==> config.mk <==
export PLATFORM = asap7
export DESIGN_NAME = tff_count_sequencer
export DESIGN_NICKNAME = d
export VERILOG_FILES = /design/src/rtl/tff_count_sequencer.sv
export SDC_FILE = /design/constraint.sdc
export NUM_CORES = 1
export LEC_CHECK = 0
export BUFFER_PORTS_ARGS = -buffer_cell BUFx2_ASAP7_75t_R
export CORE_MARGIN = 1.2
export CORE_UTILIZATION = 30
export CORNER = TC
export DETAILED_ROUTE_END_ITERATION = 16
export PLACE_DENSITY = 0.49
export REMOVE_ABC_BUFFERS = 1
export SLEW_MARGIN = 20
export SYNTH_ARGS = -nofsm -noshare
export SYNTH_HDL_FRONTEND = slang
export SYNTH_SLANG_ARGS = --single-unit
==> constraint.sdc <==
# times in ps, capacitances in fF
create_clock -name clk -period 350 [get_ports clk]
set_input_delay 17.5 -clock clk [delete_from_list [all_inputs] [get_ports clk]]
set_output_delay 17.5 -clock clk [all_outputs]
set_load 2 [all_outputs]
==> src/rtl/tff_count_sequencer.sv <==
// Sequences a bank of toggle flip-flops as an up/down counter with a programmable terminal value.
// A run-control FSM handles start/stop, one-shot completion and free-running wrap with reload.
module tff_count_sequencer #(
   parameter int WIDTH = 4
) (
   input  logic             clk,
   input  logic             reset,
   input  logic             start,
   input  logic             stop,
   input  logic             up_dn,
   input  logic             one_shot,
   input  logic [WIDTH-1:0] limit,
   output logic [WIDTH-1:0] count,
   output logic [WIDTH-1:0] t_vec,
   output logic             busy,
   output logic             done,
   output logic             wrap
);

   typedef enum logic [1:0] {
      S_IDLE = 2'd0,
      S_RUN  = 2'd1,
      S_DONE = 2'd2
   } state_t;

   state_t           state_q, state_d;
   logic             dir_q, dir_d;
   logic             mode_q, mode_d;
   logic [WIDTH-1:0] limit_q, limit_d;
   logic [WIDTH-1:0] count_q, count_d;

   logic [WIDTH-1:0] step_up, step_dn, start_val;
   logic             terminal;

   always_ff @(posedge clk or posedge reset) begin
      if (reset) begin
         state_q <= S_IDLE;
         dir_q   <= 1'b0;
         mode_q  <= 1'b0;
         limit_q <= '0;
         count_q <= '0;
      end else begin
         state_q <= state_d;
         dir_q   <= dir_d;
         mode_q  <= mode_d;
         limit_q <= limit_d;
         count_q <= count_d;
      end
   end

   // Toggle enables for a +/-1 step: bit i toggles when all lower bits are 1 (up) or 0 (down).
   always_comb begin
      logic up_c;
      logic dn_c;
      up_c = 1'b1;
      dn_c = 1'b1;
      step_up = '0;
      step_dn = '0;
      for (int i = 0; i < WIDTH; i++) begin
         step_up[i] = up_c;
         step_dn[i] = dn_c;
         up_c = up_c & count_q[i];
         dn_c = dn_c & ~count_q[i];
      end
   end

   assign terminal  = dir_q ? (count_q == limit_q) : (count_q == '0);
   assign start_val = dir_q ? '0 : limit_q;

   always_comb begin
      state_d = state_q;
      dir_d   = dir_q;
      mode_d  = mode_q;
      limit_d = limit_q;
      t_vec   = '0;
      busy    = 1'b0;
      done    = 1'b0;
      wrap    = 1'b0;
      case (state_q)
         S_IDLE: begin
            if (start && !stop) begin
               dir_d   = up_dn;
               mode_d  = one_shot;
               limit_d = limit;
               t_vec   = count_q ^ (up_dn ? '0 : limit);
               state_d = S_RUN;
            end
         end
         S_RUN: begin
            busy = 1'b1;
            if (stop) begin
               state_d = S_IDLE;
            end else if (terminal) begin
               if (mode_q) begin
                  state_d = S_DONE;
               end else begin
                  // Reload rather than overflow, so a limit below full scale wraps cleanly.
                  t_vec = count_q ^ start_val;
                  wrap  = 1'b1;
               end
            end else begin
               t_vec = dir_q ? step_up : step_dn;
            end
         end
         S_DONE: begin
            done    = !stop;
            state_d = S_IDLE;
         end
         default: begin
            state_d = S_IDLE;
         end
      endcase
      count_d = count_q ^ t_vec;
   end

   assign count = count_q;

endmodule
==> results.py, run 1 <==
metrics = {
    "outcome": {
        "status": "completed",
    },
    "synth": {
        "yosys_warnings": 1,
        "avgSynthCellArea_um2": 0.133,
        "synth_top_area_share": 0.299,
        "synth_area_leader_cell": "DFFASRHQNx1",
        "synth_area_leaders": "DFFASRHQNx1, XNOR2x2, OA21x2",
        "synth_ff_type": "DFFASRHQNx1",
        "netlist_instances": 114,
        "async_flop_share": 1.00,
        "yosys-top-cells-count": "INVx1, DFFASRHQNx1, NAND2x1",
        "ys_seq_area_frac": 0.299,
        "synth_area_um2": 15.2,
        "yosysMostFrequentCell": "INVx1",
        "synth.ff_latch_count": 12,
        "synthDistinctLibCells": 31,
    },
    "place": {
        "port_buffers": 20,
        "place_ws_ps": 63.5,
        "gp_congestion": 0.521,
        "post-dp-hpwl_um": 254,
        "postPlaceCellArea_um2": 18.2,
    },
    "floorplanning": {
        "die-area_um2": 90.6,
        "fp.dieH_um": 9.52,
        "start_util": 0.318,
        "core_um2": 47.7,
        "pin_count": 21,
        "num_rows": 25,
        "die_x_um": 9.52,
    },
    "detailed_routing": {
        "wl_per_cell_um": 1.58,
        "route.vias.total": 1146,
        "drc": 0,
        "routed_wl_um": 320,
        "ant_nets": 0,
        "drtPass1Iterations": 3,
        "viasPerCell": 5.67,
        "drt_iter0_markers": 14,
    },
    "timing": {
        "slew_headroom": 0.647,
        "setup_viol": 0,
        "finalHoldViolCount": 0,
        "finalSetupTns_ps": 0,
        "post-route-period-util": 0.963,
        "setup_ws_ps": 12.9,
        "rsz0062_at_grt": "no",
        "skew_ps": 3.41,
        "clock.fmax_mhz": 2970,
        "min_period_ps": 337,
        "worst_pin_slew_ps": 113,
        "slew_viol_final": 0,
    },
    "global_route": {
        "grt_first_pass_wirelength_um": 532,
        "grt_remaining_overflow": 0,
        "grt_pass1_vias": 1113,
        "grt_max_degree": 13,
        "grt.total_usage": 0.0467,
    },
    "cts": {
        "clk_latency_ps": 42,
        "cts_setup_buffers": 0,
        "cts_buffers": 3,
        "clk_path_buf_depth": 2,
        "cts_resized": 0,
        "ctsRootBufferMaster": "BUFx2",
        "tritoncts": "built",
        "h-tree-depth": 1,
        "clk_pin_slew_ps": 26,
        "cts.sinks": 12,
    },
    "power": {
        "ir_drop_uv": 2590,
        "p_per_area_nw_per_um2": 18400,
        "p_total_mw": 0.350,
        "p_leak_nw": 13.2,
    },
    "run": {
        "maxCapViolCount": 0,
    },
    "min_path": {
        "holdCritPathClass": "in -> reg",
        "hold_depth": 3,
        "hp-start": "one_shot",
        "hold_end": "mode_q$_DFFE_PP0P_",
    },
    "cells_and_area": {
        "area_growth_pct": 24.8,
        "n_antenna_cell": 0,
        "layout.nets": 163,
        "fin_area_um2": 19.0,
        "drive_above_1_share": 0.408,
    },
    "critical_path": {
        "rr_worst_depth": 5,
        "crit_buf_inv": 1,
        "worst_path_largest_cell_delay_ps": 86,
        "path_cells": "XOR2x1 > OR5x1 > AO221x2 > OAI21x1 > AO21x1 > BUFx2",
        "worstPathMaxFanout": 5,
        "critPathCaptureType": "output port",
        "cp.depth": 6,
        "crit_required_ps": 333,
        "r2r-start": "limit_q[2]$_DFFE_PP0P_",
        "cp.arrival_ps": 320,
        "ff2ff_setup_slack_ps": 65,
        "startpoint_type": "flop",
        "r2r-end": "count[1]$_DFF_PP0_",
        "cp_slowest_cell": "DFFASRHQNx1",
        "crit_type": "reg -> out",
        "crit_family": "flip-flops",
    },
}
worst max-delay path by stage:
stage                                      start            endpoint  slack [ps]
after global routing      limit_q[1]$_DFFE_PP0P_            t_vec[1]           3
after detailed placement  limit_q[1]$_DFFE_PP0P_            t_vec[1]          63
after global placement    limit_q[2]$_DFFE_PP0P_            t_vec[1]          64
final                     limit_q[2]$_DFFE_PP0P_            t_vec[1]          13
after CTS                 limit_q[2]$_DFFE_PP0P_            t_vec[1]          12
after floorplan               count[2]$_DFF_PP0_  count[0]$_DFF_PP0_          48
cells by family after synthesis:
| kind of cell | count (synthesis) | share of synthesized area |
|---|---|---|
| flip-flops | 12 | 0.299 |
| AO/OA/AOI/OAI | 29 | 0.225 |
| buffers and inverters | 21 | 0.0940 |
| other | 1 | 0.00288 |
| XOR/XNOR | 14 | 0.153 |
| AND/OR/NAND/NOR | 37 | 0.225 |
metrics by stage:
step	utilization	hold WS, ps	std cells
finish	0.398	11.1	202
global route	0.398	9.41	202
CTS	0.398	10.3	202
detailed placement	0.382	46.0	193
global placement	0.382	45.9	193
floorplan	-	21.1	118
repair_timing:
action | CTS | global route
hold endpoints to repair | 16 | 0
endpoints found under the setup margin | 0 | 0
hold buffers | 5 | 0
report_power, final:
| group | switching, mW | internal [mW] | leakage (nW) |
|---|---|---|---|
| Clock | 0.0145 | 0.0183 | 0.443 |
| Sequential | 0.0292 | 0.0688 | 2.18 |
| Combinational | 0.103 | 0.116 | 10.6 |
| Total | 0.147 | 0.203 | 13.2 |
cells in the final DEF, fill, tap and decap left out, types with 5 or more instances in the layout:
cell type	synthesis	layout
AND2x2	6	6
AND3x1	6	6
BUFx2	2	28
BUFx3	1	5
DFFASRHQNx1	12	12
INVx1	14	14
NAND2x1	9	9
OA21x2	8	8
OAI21x1	6	6
TIEHIx1	1	12
XNOR2x2	8	8
layout make-up:
class	instances	area, um2
flip-flops and latches	12	4.55
repair buffers	30	2.26
clock buffers	4	0.394
multi-input cells	80	9.19
fillers	258	28.8
well taps	50	1.46
inverters	14	0.612
tie cells	12	0.525
routing by layer:
layer	up-vias	global-route usage	wire, um
M1	443	-	-
M4	9	0.0164	21
M6	0	0	0
M7	-	0	0
M2	640	0.108	146
M5	0	0.0109	5
M3	54	0.0912	146
flip-flops by register name (all words and copies together) (netlist names):
name	count
limit_q	4
count	4
state_q	2
dir_q	1
mode_q	1
worst min-delay path: stages:
cell    delay, ps
BUFx2          15
OR2x2          21
OA21x2         16
No activity file was read; power rests on OpenSTA's default activity.
==> run 2, diff against run 1 <==
CELL_PAD_IN_SITES_DETAIL_PLACEMENT = 1   (was unset)
CELL_PAD_IN_SITES_GLOBAL_PLACEMENT = 1   (was unset)
PLACE_DENSITY = unset   (was 0.49)
PLACE_DENSITY_LB_ADDON = 0.25   (was unset)
SLEW_MARGIN = unset   (was 20)
==> results.py, run 2 (synthesized netlist as in run 1, its figures left out) <==
metrics = {
    "critical_path": {
        "r2r-start": "limit_q[2]$_DFFE_PP0P_",
        "crit_path_start": "limit_q[2]$_DFFE_PP0P_",
        "worstPathMaxFanout": 5,
        "crit_family": "flip-flops",
        "cp.arrival_ps": 317,
        "cp.depth": 6,
        "critPathCaptureType": "output port",
        "cp_slowest_cell": "DFFASRHQNx1",
        "crit_buf_inv": 1,
        "rr_worst_depth": 5,
        "worst_path_largest_cell_delay_ps": 84,
        "crit_type": "reg -> out",
        "path_cells": "XOR2x1 > OR5x1 > AO221x2 > OAI21x1 > AO21x1 > BUFx2",
        "crit_required_ps": 333,
        "startpoint_type": "flop",
    },
    "cts": {
        "clk_pin_slew_ps": 25,
        "h-tree-depth": 1,
        "ctsRootBufferMaster": "BUFx2",
        "tritoncts": "built",
        "cts_buffers": 3,
        "clk_path_buf_depth": 2,
        "clk_latency_ps": 42,
        "cts.sinks": 12,
        "cts_resized": 0,
    },
    "min_path": {
        "hold_depth": 3,
        "hp-start": "one_shot",
        "holdCritPathClass": "in -> reg",
    },
    "cells_and_area": {
        "layout.nets": 165,
        "fillCellCount": 323,
        "final_cell_mix": "BUFx2, INVx1, DFFASRHQNx1, TIEHIx1, NAND2x1",
        "area_growth_pct": 24.8,
        "n_antenna_cell": 0,
        "regArea_um2": 4.55,
        "multi_input_area_um2": 9.19,
        "final_common_cell": "BUFx2",
        "drive_above_1_share": 0.412,
    },
    "timing": {
        "finalSetupTns_ps": 0,
        "slew_headroom": 0.646,
        "skew_ps": 2.93,
        "worst_pin_slew_ps": 113,
        "finalHoldViolCount": 0,
        "setup_ws_ps": 15.8,
        "min_period_ps": 334,
        "clock.fmax_mhz": 2990,
        "setup_viol": 0,
        "post-route-period-util": 0.955,
        "slew_viol_final": 0,
        "rsz0062_at_grt": "no",
    },
    "power": {
        "p_per_area_nw_per_um2": 18300,
        "ir_drop_uv": 2360,
        "p_leak_nw": 13.2,
    },
    "floorplanning": {
        "core_um2": 47.7,
        "pin_count": 21,
        "start_util": 0.318,
        "fp.dieH_um": 9.52,
        "die_x_um": 9.52,
        "die-area_um2": 90.6,
        "num_rows": 25,
    },
    "global_route": {
        "grt_pass1_vias": 1137,
        "grt.total_usage": 0.0488,
        "grt_remaining_overflow": 0,
        "grt_max_degree": 13,
        "grt_first_pass_wirelength_um": 556,
    },
    "detailed_routing": {
        "m4_length_um": 17,
        "wl_per_cell_um": 1.68,
        "routed_wl_um": 341,
        "top_layer_used": "M5",
        "viasPerCell": 5.67,
        "route.vias.total": 1150,
        "route.m3.wl_um": 166,
        "ant_nets": 0,
        "drc": 0,
        "wl_m2_um": 151,
        "drt_iter0_markers": 37,
        "drtPass1Iterations": 4,
    },
    "place": {
        "post-dp-hpwl_um": 276,
        "gp_congestion": 0.523,
        "port_buffers": 20,
        "place_ws_ps": 62.2,
    },
    "run": {
        "maxCapViolCount": 0,
    },
    "outcome": {
        "status": "completed",
    },
}
run 2: cell types whose count changed in the layout (fill, tap and decap cells not counted):
cell,before,now
BUFx8,1,0
BUFx3,5,7
run 2: what timing repair did:
item | 4_1_cts | 5_1_grt
endpoints found under the setup margin | 0 | 1
setup buffers | 0 | 2
hold endpoints to repair | 15 | 1
hold buffers | 4 | 1
run 2: path summary, 6_finish.rpt:
path	endpoint	slack [ps]
max	t_vec[1]	16
min	mode_q$_DFFE_PP0P_	10
max reg2reg	count[1]$_DFF_PP0_	69
min reg2reg	count[2]$_DFF_PP0_	88
max in group asynchronous	limit_q[0]$_DFFE_PP0P_	311
min in group asynchronous	state_q[1]$_DFFE_PP0P_	15
run 2: final cells by class:
| cell class | count | area share |
|---|---|---|
| Tap cell | 50 | 0.0768 |
| Tie cell | 12 | 0.0276 |
| Sequential cell | 12 | 0.240 |
| Inverter | 14 | 0.0323 |
| Multi-Input combinational cell | 80 | 0.484 |
| Clock buffer | 3 | 0.0115 |
| Timing Repair Buffer | 32 | 0.128 |
run 2: per-stage QoR:
stage	utilization	cells	power, mW	area (um2)	hold WS (ps)
5_1_grt	0.398	203	0.363	19.0	7.72
6_report	0.398	203	0.347	19.0	10.3
3_3_place_gp	0.382	193	0.317	18.2	45.8
2_1_floorplan	-	118	0.270	14.9	21.1
3_5_place_dp	0.382	193	0.321	18.2	46.1
4_1_cts	0.392	200	0.344	18.7	0.340
run 2: metal layers:
metal | global-route usage | vias up
M4 | 0.0142 | 9
M6 | 0 | 0
M7 | 0 | -
M1 | - | 449
M5 | 0.0109 | 0
M2 | 0.110 | 648
M3 | 0.101 | 44
run 2: worst register-to-register path: stages (launching register included):
cell and delay (ps):
DFFASRHQNx1 84, XOR2x1 35, OR5x1 59, AO221x2 44, OA221x2 29, AOI21x1 13
run 2: where the power goes:
group	switching, mW	total, mW	internal (mW)
clock	0.0144	0.0233	0.00890
sequential	0.0279	0.0967	0.0688
combinational	0.107	0.227	0.120
total	0.149	0.347	0.198
==> run 3, diff against run 2 <==
GPL_TIMING_DRIVEN = 0   (was unset)
clock period = 400 ps   (was 350 ps; I/O delays follow)
==> results.py, run 3 (synthesized netlist as in run 1, its figures left out) <==
metrics = {
    "cells_and_area": {
        "area_growth_pct": 21.5,
        "multi_input_area_um2": 9.19,
        "drive_above_1_share": 0.384,
        "final_common_cell": "BUFx2",
        "fillCellCount": 305,
        "regArea_um2": 4.55,
        "n_antenna_cell": 0,
        "final_cells": 196,
        "final_cell_mix": "BUFx2, INVx1, DFFASRHQNx1, TIEHIx1, NAND2x1",
        "fin_util": 0.387,
        "layout.nets": 157,
    },
    "floorplanning": {
        "start_util": 0.318,
        "pin_count": 21,
        "die_x_um": 9.52,
        "core_um2": 47.7,
        "die-area_um2": 90.6,
        "num_rows": 25,
        "fp.dieH_um": 9.52,
    },
    "cts": {
        "ctsRootBufferMaster": "BUFx2",
        "tritoncts": "built",
        "clk_latency_ps": 43,
        "cts.sinks": 12,
        "clk_pin_slew_ps": 28,
        "clk_path_buf_depth": 2,
        "h-tree-depth": 1,
        "cts_resized": 0,
        "cts_buffers": 3,
    },
    "critical_path": {
        "ff2ff_setup_slack_ps": 94,
        "worstPathMaxFanout": 9,
        "startpoint_type": "flop",
        "cp.arrival_ps": 346,
        "rr_worst_depth": 5,
        "crit_type": "reg -> out",
        "r2r-end": "count[0]$_DFF_PP0_",
        "r2r-start": "count[2]$_DFF_PP0_",
        "critPathCaptureType": "output port",
        "crit_required_ps": 380,
    },
    "place": {
        "post-dp-hpwl_um": 249,
        "place_ws_ps": 84.6,
        "dp_cells": 188,
        "gp_congestion": 0.507,
        "port_buffers": 20,
    },
    "detailed_routing": {
        "routed_wl_um": 317,
        "ant_nets": 0,
        "drc": 0,
        "route.vias.total": 1096,
        "drtPass1Iterations": 2,
        "drt_iter0_markers": 9,
        "viasPerCell": 5.59,
        "wl_per_cell_um": 1.62,
    },
    "power": {
        "p_int_mw": 0.170,
        "switchingPower_mw": 0.126,
        "ir_drop_uv": 2050,
        "p_per_area_nw_per_um2": 16100,
        "p_clk_frac": 0.100,
        "seq_power_share": 0.338,
        "comb_power_share": 0.562,
        "switching_share": 0.425,
        "p_leak_nw": 12.6,
    },
    "min_path": {
        "hold_depth": 2,
        "hold_end": "limit_q[0]$_DFFE_PP0P_",
        "holdCritPathClass": "in -> reg",
        "hp-start": "limit[0]",
    },
    "timing": {
        "setup_ws_ps": 34.3,
        "slew_headroom": 0.600,
        "clock.fmax_mhz": 2730,
        "finalHoldViolCount": 0,
        "finalSetupTns_ps": 0,
        "setup_viol": 0,
        "worst_pin_slew_ps": 128,
        "min_period_ps": 366,
        "rsz0062_at_grt": "no",
        "post-route-period-util": 0.914,
        "skew_ps": 4.23,
        "slew_viol_final": 0,
    },
    "run": {
        "maxCapViolCount": 0,
    },
    "global_route": {
        "grt_remaining_overflow": 0,
        "grt_first_pass_wirelength_um": 509,
        "grt_max_degree": 15,
        "grt_pass1_vias": 1072,
        "grt.total_usage": 0.0456,
    },
    "outcome": {
        "status": "completed",
    },
}
==> run 3: changes by cell type in the layout (fill, tap and decap cells not counted) <==
cell   delta
BUFx2     -1
BUFx3     -7
BUFx8     +1
==> run 3: repair_timing <==
item                                    4_1_cts  5_1_grt
setup buffers                                 0        0
endpoints found under the setup margin        0        0
hold buffers                                  4        0
hold endpoints to repair                     10        0
==> run 3: worst max-delay path by stage <==
stage                            start                  to  slack, ps  cells after the start
finish              count[0]$_DFF_PP0_            t_vec[1]         34                      6
global route        count[0]$_DFF_PP0_            t_vec[1]         23                      6
CTS                 count[2]$_DFF_PP0_            t_vec[1]         34                      6
detailed placement  count[2]$_DFF_PP0_            t_vec[1]         85                      6
global placement    count[2]$_DFF_PP0_            t_vec[1]         84                      6
floorplan           count[2]$_DFF_PP0_  count[0]$_DFF_PP0_         98                      5
==> run 3: layout make-up <==
class / instances / area share
multi-input combinational: 80 / 0.497
sequential: 12 / 0.246
timing repair buffer: 24 / 0.0947
tap: 50 / 0.0789
inverter: 14 / 0.0331
tie: 12 / 0.0284
clock buffer: 4 / 0.0213
==> run 3: worst max-delay path, stage by stage (launching register included) <==
cell and delay, ps:
DFFASRHQNx1 99, XOR2x1 42, OR5x1 62, AO221x2 44, OAI21x1 12, AO21x1 20, BUFx2 21
==> run 3: stage by stage <==
step / hold slack, ps / cell area, um2 / total power, mW
final: 1.74 / 18.5 / 0.297
after global routing: 0.269 / 18.5 / 0.310
after CTS: 1.20 / 18.5 / 0.299
after detailed placement: 48.6 / 17.8 / 0.269
after global placement: 48.3 / 17.8 / 0.267
after floorplan: 23.6 / 14.9 / 0.236
==> run 3: power groups by stage <==
stage	clock network, mW	registers [mW]	logic [mW]
after floorplan	0	0.0966	0.140
after global placement	0	0.101	0.166
after detailed placement	0	0.102	0.167
after CTS	0.0296	0.101	0.169
after global routing	0.0310	0.103	0.177
final	0.0296	0.100	0.167
==> run 3: routing by layer <==
layer,part of all wire,global-route usage,wire length [um],vias up
M4,0.044,0.0151,14,10
M2,0.45,0.0998,143,618
M1,-,-,-,431
M5,0.019,0.0119,6,0
M3,0.49,0.0936,154,37
M6,0,0,0,0
M7,0,0,0,-
